==> src/rtl/sym8psk_pkg.sv <==
// sym8psk_pkg
//   Shared types and constants for the 8DPSK symbol mapper.
//   - state_t    : mapper FSM state encoding
//   - LEN_W_DEF  : default payload bit-length width
//   - CNT_W_DEF  : default symbol counter width
//   - gray_step  : Gray-coded bit triple -> phase step (units of pi/4)
package sym8psk_pkg;

    localparam int LEN_W_DEF = 12;
    localparam int CNT_W_DEF = 11;

    typedef enum logic [1:0] {
        ST_IDLE = 2'd0,
        ST_RUN  = 2'd1,
        ST_DONE = 2'd2
    } state_t;

    // b1 is the MSB of the triple
    function automatic logic [2:0] gray_step(input logic [2:0] triple);
        logic [2:0] step;
        case (triple)
            3'b000:  step = 3'd0;
            3'b001:  step = 3'd1;
            3'b011:  step = 3'd2;
            3'b010:  step = 3'd3;
            3'b110:  step = 3'd4;
            3'b111:  step = 3'd5;
            3'b101:  step = 3'd6;
            default: step = 3'd7;   // 3'b100
        endcase
        return step;
    endfunction

endpackage

==> src/rtl/dpsk8_gray_map.sv <==
// dpsk8_gray_map
//   Combinational Gray map from a 3-bit payload triple to a phase step.
//   Ports:
//     triple  in   3  bit triple, b1 in bit 2
//     step    out  3  phase step in units of pi/4
module dpsk8_gray_map
    import sym8psk_pkg::*;
(
    input  logic [2:0] triple,
    output logic [2:0] step
);

    always_comb begin
        step = gray_step(triple);
    end

endmodule

==> src/rtl/sym8psk_mapper.sv <==
// sym8psk_mapper
//   Packs the serial EDR payload into 3-bit triples, Gray-maps each to a
//   phase step and accumulates an absolute 8DPSK phase index. A trailing
//   partial triple is zero-padded. Counts symbols and pulses done_p once
//   the payload is exhausted.
//   Ports:
//     clk_6M     in   1      baseband clock
//     rst        in   1      asynchronous active-high reset
//     en_p       in   1      start pulse; samples len, clears phase/counters
//     len        in   LEN_W  payload length in bits
//     bit_in     in   1      payload bit (first bit of a triple is b1)
//     bit_valid  in   1      bit_in valid this cycle
//     sym_phase  out  3      absolute phase index (units of pi/4)
//     sym_valid  out  1      pulse, sym_phase updated this cycle
//     sym_count  out  CNT_W  symbols emitted since last en_p
//     busy       out  1      high while consuming payload
//     done_p     out  1      pulse alongside the last symbol
//
//   state | meaning
//   ------+---------------------------------------------------
//   IDLE  | waiting for en_p; bits ignored, outputs hold
//   RUN   | consuming payload bits, emitting symbols
//   DONE  | one cycle, done_p high, then back to IDLE
module sym8psk_mapper
    import sym8psk_pkg::*;
#(
    parameter int LEN_W = LEN_W_DEF,
    parameter int CNT_W = CNT_W_DEF
) (
    input  logic             clk_6M,
    input  logic             rst,
    input  logic             en_p,
    input  logic [LEN_W-1:0] len,
    input  logic             bit_in,
    input  logic             bit_valid,
    output logic [2:0]       sym_phase,
    output logic             sym_valid,
    output logic [CNT_W-1:0] sym_count,
    output logic             busy,
    output logic             done_p
);

    state_t           state;
    state_t           state_nxt;
    logic [LEN_W-1:0] len_q;
    logic [LEN_W-1:0] bitcnt;
    logic [1:0]       slot;
    logic [2:0]       triple;
    logic [2:0]       triple_nxt;
    logic [2:0]       step;
    logic             accept;
    logic             last_bit;
    logic             sym_done;

    // len_q is never 0 while in RUN, so len_q-1 cannot underflow there
    assign last_bit = (bitcnt == len_q - LEN_W'(1));
    assign accept   = (state == ST_RUN) && bit_valid && !en_p;
    assign sym_done = accept && ((slot == 2'd2) || last_bit);

    // triple is cleared at every symbol boundary, so unfilled positions of a
    // short final triple are already zero
    always_comb begin
        triple_nxt = triple;
        case (slot)
            2'd0:    triple_nxt[2] = bit_in;
            2'd1:    triple_nxt[1] = bit_in;
            default: triple_nxt[0] = bit_in;
        endcase
    end

    dpsk8_gray_map u_gray_map (
        .triple (triple_nxt),
        .step   (step)
    );

    always_ff @(posedge clk_6M or posedge rst) begin
        if (rst) begin
            state <= ST_IDLE;
        end else begin
            state <= state_nxt;
        end
    end

    always_comb begin
        state_nxt = state;
        case (state)
            ST_IDLE: begin
                if (en_p) state_nxt = (len == '0) ? ST_DONE : ST_RUN;
            end
            ST_RUN: begin
                if (en_p)                      state_nxt = (len == '0) ? ST_DONE : ST_RUN;
                else if (bit_valid && last_bit) state_nxt = ST_DONE;
            end
            ST_DONE: begin
                if (en_p) state_nxt = (len == '0) ? ST_DONE : ST_RUN;
                else      state_nxt = ST_IDLE;
            end
            default: state_nxt = ST_IDLE;
        endcase
    end

    always_ff @(posedge clk_6M or posedge rst) begin
        if (rst) begin
            len_q     <= '0;
            bitcnt    <= '0;
            slot      <= '0;
            triple    <= '0;
            sym_phase <= '0;
            sym_count <= '0;
            sym_valid <= 1'b0;
        end else begin
            sym_valid <= 1'b0;
            if (en_p) begin
                len_q     <= len;
                bitcnt    <= '0;
                slot      <= '0;
                triple    <= '0;
                sym_phase <= '0;
                sym_count <= '0;
            end else if (accept) begin
                bitcnt <= bitcnt + LEN_W'(1);
                if (sym_done) begin
                    slot      <= '0;
                    triple    <= '0;
                    sym_phase <= sym_phase + step;
                    sym_count <= sym_count + CNT_W'(1);
                    sym_valid <= 1'b1;
                end else begin
                    slot   <= slot + 2'd1;
                    triple <= triple_nxt;
                end
            end
        end
    end

    assign busy   = (state == ST_RUN);
    assign done_p = (state == ST_DONE);

endmodule

==> config.mk <==
export PLATFORM = asap7
export DESIGN_NAME = sym8psk_mapper
export DESIGN_NICKNAME = d
export VERILOG_FILES = /design/src/rtl/sym8psk_pkg.sv /design/src/rtl/dpsk8_gray_map.sv /design/src/rtl/sym8psk_mapper.sv
export SDC_FILE = /design/constraint.sdc
export NUM_CORES = 1
export LEC_CHECK = 0
export ABC_AREA = 0
export BUFFER_PORTS_ARGS = -buffer_cell BUFx2_ASAP7_75t_R
export CELL_PAD_IN_SITES_DETAIL_PLACEMENT = 1
export CELL_PAD_IN_SITES_GLOBAL_PLACEMENT = 2
export CORE_MARGIN = 1
export CORE_UTILIZATION = 40
export CORNER = BC
export CTS_CLUSTER_DIAMETER = 15
export DETAILED_ROUTE_END_ITERATION = 12
export HOLD_SLACK_MARGIN = 10.0
export PLACE_DENSITY = 0.87
export SYNTH_ARGS = -nofsm -noshare
export SYNTH_HDL_FRONTEND = slang
export SYNTH_HIERARCHICAL = 1
export SYNTH_MINIMUM_KEEP_SIZE = 0
export SYNTH_SLANG_ARGS = --single-unit
==> constraint.sdc <==
# times in ps, capacitances in fF
create_clock -name clk_6M -period 320 [get_ports clk_6M]
set_clock_uncertainty 15 [all_clocks]
set_input_delay 16 -clock clk_6M [delete_from_list [all_inputs] [get_ports clk_6M]]
set_output_delay 16 -clock clk_6M [all_outputs]
set_load 2 [all_outputs]
==> run_results.csv, run 1 <==
group,metric,value,unit
final_layout,postLayoutCoreUtil,50.7,%
floorplan,die_area,153,um^2
sta,finalHoldViolCount,0,
sta,relSlewSlack,52.8,%
setup_path,startpoint_type,"flop",
detailed_routing,drt-total-wl,944,um
setup_path,reg2reg_setup_slack,26,ps
synth,async_flop_share,100,%
final_layout,final_common_cell,"BUFx2",
placement,hpwl,632,um
sta,min_period,294,ps
synth,ys_seq_elements,46,
setup_path,path_common_cell,"XOR2x1",
run,drv_cap,0,
global_route,gr-total-overflow,0,
final_layout,fillers,748,
cts,tritoncts,"built",
synth,synth_comb_area_leader,"simple AND/OR/NAND/NOR gates",
synth,postSynthAreaPerCell,0.144,um^2
detailed_routing,avgRoutedWirePerCell,1.85,um
cts,post_cts_resize_count,0,
final_layout,multiInputGateArea,22.0,um^2
sta,tightest_slew,151,ps
detailed_routing,drc,0,
floorplan,initial_utilization,40.6,%
final_layout,ff_latch_area,17.4,um^2
final_layout,antenna_cells,0,
detailed_routing,firstDrtPassIters,3,
cts,clkSlewWorstSetupHoldPaths,33,ps
synth,netlist_area,43.0,um^2
pwr,peakVddDrop,2.78,mV
setup_path,cpLargestDelayFamily,"XOR/XNOR gates",
pwr,cellPowerDensity,8360,mW/mm^2
sta,clock.fmax,3400,MHz
setup_path,rr_startpoint,"slot[0]",
detailed_routing,dr_total_vias,3246,
global_route,track_usage,7.84,%
floorplan,core_area,106,um^2
placement,post_dp_cell_area,48.6,um^2
sta,rsz0062_at_grt,"false",
synth,synth_cell_types,36,
status,outcome,"finished clean",
detailed_routing,ant_nets,0,
cts,clockBufferDepth,2,
floorplan,die_h,12.4,um
setup_path,critical_path.max_fanout,4,
cts,clkLatencyLatePin,43,ps
detailed_routing,wl_m4,64,um
final_layout,final_cell_area,53.7,um^2
hold_path,hold_class,"input port to async pin",
floorplan,rows,38,
synth,yosysSeqAreaShare,40.6,%
final_layout,area_delta_synth_final,24.9,%
sta,setup_viol,0,
setup_path,worstPathRequired,337,ps
floorplan,die_w,12.4,um
placement,gp_congestion,0.507,
setup_path,max_stage_delay,56,ps
floorplan,io-pin-count,34,
final_layout,layout_common_cells,"BUFx2 (97), DFFASRHQNx1 (46), TIEHIx1 (46)",
setup_path,crit_chain,"INVx1 > AND2x2 > NOR2x1 > AO21x1 > XOR2x1 > XOR2x1 > NAND2x1 > FAx1 > XOR2x2 > OR2x2 > AO221x1 > OAI21x1",
setup_path,rr_worst_depth,12,
detailed_routing,via_per_inst,6.35,
sta,finalSetupTns,0,ps
setup_path,regToRegEndpoint,"sym_phase[2]",
cts,cts_num_sinks,46,
global_route,grt_max_degree,45,
cts,numCtsBuffers,5,
sta,drv_slew,0,
synth,synth_xor_area_share,6.85,%
setup_path,cp-end-kind,"flop",
global_route,grt_pass1_vias,3240,
synth,yosys.area_share.simple,23.2,%
final_layout,nets,452,
detailed_routing,drt-m2-wl,357,um
sta,period_share,91.8,%
setup_path,slowest_stage,"DFFASRHQNx1",
synth,synth_cells,299,
placement,port_buffers,33,
setup_path,worstSetupPathType,"flop to flop",
setup_path,crit_start,"slot[0]",
detailed_routing,drt_iter0_markers,58,
final_layout,drive_gt1_share,40.5,%
setup_path,cp.buffers_inverters,1,
setup_path,arrival,310,ps
synth,yosysWarnings,33,
detailed_routing,dr_wl_m3,503,um
global_route,grt_pass1_wl,1.54,mm
synth,synth_compound_area_share,20.4,%
synth,synth_adder_area_share,0.780,%
synth,ys.flop_type,"DFFASRHQNx1",
cts,htree_levels,2,
cts,cts-root-buf,"BUFx2",
pwr,leakage,26.5,nW
-- stage by stage --
step / power [mW] / cells / hold WS [ps] / setup WS, ps
3_3_place_gp: 0.305 / 444 / 18.4 / 36.4
4_1_cts: 0.451 / 511 / 12.3 / 27.1
5_1_grt: 0.465 / 511 / 13.5 / 18.5
2_1_floorplan: 0.289 / 344 / 5.43 / 40.3
6_report: 0.449 / 511 / 10.7 / 26.2
3_5_place_dp: 0.306 / 444 / 18.1 / 32.0
-- worst min-delay path, cell delays in order --
cell	delay, ps
BUFx2	10
BUFx2	12
BUFx2	12
INVx1	52
-- cell families after synthesis --
kind of cell               Yosys count
buffers and inverters               59
and+or+nand+nor                    103
xor gates and xnor gates            18
adders and majority gates            2
AOI/OAI and AO/OA                   70
DFF                                 46
other                                1
-- per-layer routing --
layer / global-route usage, % / share of wire, % / vias to the layer above
M1: - / - / 1230
M2: 16.7 / 38 / 1865
M3: 17.4 / 53 / 132
M4: 2.21 / 6.8 / 19
M5: 1.69 / 1.9 / 0
M6: 0 / 0 / 0
M7: 0 / 0 / -
-- synth_stat cells (4+ instances only) --
cell type	number	area, um^2
AND2x2	12	1.05
AND3x1	17	1.49
AO21x1	16	1.40
AO31x2	4	0.933
AOI211x1	5	0.875
AOI21x1	6	0.700
BUFx2	11	0.802
BUFx6f	6	0.875
DFFASRHQNx1	46	17.4
INVx1	42	1.84
NAND2x1	20	1.75
NAND3x1	5	0.802
NOR2x1	9	0.787
OA211x2	6	0.700
OA21x2	17	1.74
OA31x2	5	1.09
OAI21x1	7	0.816
OR2x2	5	0.437
OR3x1	16	1.40
OR4x1	6	0.612
XNOR2x2	10	1.60
XOR2x2	4	0.642
-- how the worst max path moves through the flow --
stage	endpoint	cells after the start	slack [ps]
after global routing	sym_phase[2]	12	18
after floorplan	sym_phase[2]	12	40
after global placement	sym_phase[2]	12	36
after CTS	sym_phase[2]	12	27
after detailed placement	sym_phase[2]	12	32
final	sym_phase[2]	12	26
-- where the power goes --
group	total, mW	internal (mW)	switching, mW
Clock	0.128	0.0480	0.0796
Sequential	0.172	0.155	0.0164
Combinational	0.149	0.0738	0.0754
Total	0.449	0.277	0.171
-- area by class of cell --
type                            instances  area share (%)
Multi-Input combinational cell        193            41.0
Inverter                               42            3.42
Clock buffer                            6            1.11
Sequential cell                        46            32.5
Timing Repair Buffer                  100            13.8
Tap cell                               76            4.13
Clock inverter                          2           0.353
Tie cell                               46            3.75
-- registers in the layout (all words and copies together), names as in the netlist --
name,flops
sym_valid,1
state,2
triple,3
sym_count,11
sym_phase,3
slot,2
len_q,12
bitcnt,12
-- repair_timing --
| item | CTS | global route |
|---|---|---|
| endpoints found under the setup margin | 0 | 0 |
| setup buffers | 0 | 0 |
| hold buffers | 59 | 0 |
| hold endpoints to repair | 51 | 0 |
Note: power is estimated with default switching activity, not from simulation.
==> run 2: changes to the inputs <==
- CORE_UTILIZATION: 40 -> 37
- PLACE_DENSITY: 0.87 -> 0.85
- clock period: 320 -> 270 ps (I/O delays scaled with it)
==> run 2 against run 1 <==
Net effect:
- the flow now finishes with violations (negative setup slack)
- first-iteration DRC count down 3.4%
- cell count up 5.5%
- wire length up 4.2%
- fmax up 7.9%
- critical path depth unchanged
- worst hold slack better by 0.84 ps
- total power up 23%
- sequential share of layout area down 1.5 points
- critical endpoint unchanged
- largest power group is now combinational cells
==> run_results.csv, run 2 (synthesis results as in run 1) <==
group,metric,value,unit
placement,hpwl,641,um
setup_path,critical_path.max_fanout,3,
hold_path,hold_class,"input port to flop",
sta,min_period,272,ps
final_layout,drive_gt1_share,44.0,%
global_route,gr-total-overflow,0,
cts,cts_num_sinks,46,
sta,rsz0062_at_grt,"true",
status,outcome,"finished with violations",
final_layout,area_delta_synth_final,31.1,%
setup_path,reg2reg_setup_slack,-2,ps
floorplan,die_w,12.8,um
cts,clkLatencyLatePin,45,ps
setup_path,rr_worst_depth,12,
cts,clockBufferDepth,2,
setup_path,worstPathRequired,288,ps
floorplan,initial_utilization,38.0,%
detailed_routing,ant_nets,0,
final_layout,layout_common_cells,"BUFx2 (95), DFFASRHQNx1 (46), TIEHIx1 (46)",
pwr,cellPowerDensity,9830,mW/mm^2
sta,clock.fmax,3670,MHz
global_route,grt_pass1_wl,1.60,mm
detailed_routing,firstDrtPassIters,3,
detailed_routing,avgRoutedWirePerCell,1.83,um
pwr,p_clk_share,26.7,%
sta,finalHoldViolCount,0,
sta,layout_setup_ws,-2.24,ps
placement,place_ws,-1.73,ps
pwr,p_sw,0.199,mW
final_layout,antenna_cells,0,
pwr,pwr-share-comb,37.3,%
cts,tritoncts,"built",
pwr,p_sw_share,36.0,%
setup_path,cp-end-kind,"flop",
hold_path,whs_path_depth,5,
floorplan,core_area,113,um^2
sta,whs,11.6,ps
placement,port_buffers,33,
final_layout,largestRegisters,"bitcnt x12, len_q x12, sym_count x11",
floorplan,io-pin-count,34,
pwr,p_int,0.355,mW
final_layout,nets,479,
sta,relSlewSlack,68.6,%
cts,htree_levels,2,
floorplan,die_area,163,um^2
sta,drv_slew,0,
detailed_routing,via_per_inst,6.06,
setup_path,worstSetupPathType,"flop to flop",
detailed_routing,dr_total_vias,3264,
setup_path,path_common_cell,"XOR2x1",
setup_path,regToRegEndpoint,"sym_phase[2]",
cts,clkSlewWorstSetupHoldPaths,20,ps
floorplan,rows,39,
global_route,grt_max_degree,45,
setup_path,slowest_stage,"DFFASRHQNx1",
pwr,leakage,29.6,nW
cts,numCtsBuffers,5,
detailed_routing,drc,0,
setup_path,crit_chain,"INVx1 > AND2x2 > NOR2x1 > AO21x2 > XOR2x1 > XOR2x1 > NAND2x1 > FAx1 > XOR2x2 > OR2x2 > AO221x1 > OAI21x1",
global_route,track_usage,7.71,%
cts,cts-root-buf,"BUFx4",
run,drv_cap,0,
pwr,p_seq_share,36.0,%
detailed_routing,wl_m4,52,um
hold_path,hold_end,"triple[1]",
detailed_routing,drt-m2-wl,386,um
hold_path,min_from,"bit_in",
detailed_routing,drt-total-wl,984,um
status,violations,"negative setup slack",
floorplan,die_h,12.8,um
setup_path,rr_startpoint,"slot[0]",
placement,gp_congestion,0.533,
detailed_routing,dr_wl_m3,523,um
pwr,peakVddDrop,5.23,mV
sta,setup_viol,1,
final_layout,final_common_cell,"BUFx2",
setup_path,max_stage_delay,45,ps
sta,tightest_slew,101,ps
sta,period_share,101,%
setup_path,arrival,290,ps
setup_path,startpoint_type,"flop",
detailed_routing,drt_iter0_markers,56,
global_route,grt_pass1_vias,3320,
## run 2: how the worst max path moves through the flow
stage               startpoint            to  slack (ps)  depth (start not counted)
global route           slot[0]  sym_phase[2]         -13                         12
floorplan              slot[0]  sym_phase[2]         -10                         12
global placement       slot[0]  sym_phase[2]           4                         12
CTS                    slot[0]  sym_phase[2]          -3                         12
finish                 slot[0]  sym_phase[2]          -2                         12
detailed placement     slot[0]  sym_phase[2]          -2                         12
## run 2: metrics by stage
stage | setup TNS [ps] | area, um^2 | power, mW | utilization (%) | cells
global placement | 0 | 50.4 | 0.378 | 44.6 | 463
global route | -12.8 | 56.3 | 0.577 | 49.8 | 539
floorplan | -9.65 | 45.0 | 0.342 | - | 344
finish | -2.24 | 56.3 | 0.554 | 49.8 | 539
detailed placement | -1.73 | 50.4 | 0.381 | 44.6 | 463
CTS | -3.28 | 55.8 | 0.554 | 49.3 | 533
## run 2: what timing repair did
action                     CTS  global route
pin swaps                    0             2
hold endpoints to repair    51             0
gates cloned                 0             0
setup endpoints to repair    1             9
gates resized for setup      0             1
setup buffers                1             6
hold buffers                62             0
## run 2: critical path, delay by kind of cell, from the launching register on
kind	cells	cell delay (ps)
compound gates	3	50
xor+xnor	3	66
fa+ha+maj	1	16
buf+inv	1	12
flops	1	45
simple gates	4	55
## run 2: metal layers
layer	up-vias	track usage (%)	part of all wire (%)
M1	1279	-	-
M2	1853	16.6	39
M3	113	16.7	53
M4	19	2.14	5.3
M5	0	2.08	2.1
M6	0	0	0
M7	-	0	0
## run 2: cell type report
cell class,count,area [um^2]
clock buffers,6,0.685
multi-input cells,193,22.0
well taps,78,2.27
inverters,42,1.84
repair buffers,127,10.0
tie cells,46,2.01
clock inverters,1,0.0729
fillers,777,56.8
flip-flops and latches,46,17.4
## run 2: power by group through the flow
stage,registers (mW),clock network (mW),logic (mW)
finish,0.199,0.148,0.206
global route,0.201,0.160,0.216
CTS,0.200,0.153,0.201
detailed placement,0.205,0,0.176
global placement,0.204,0,0.174
floorplan,0.206,0,0.135
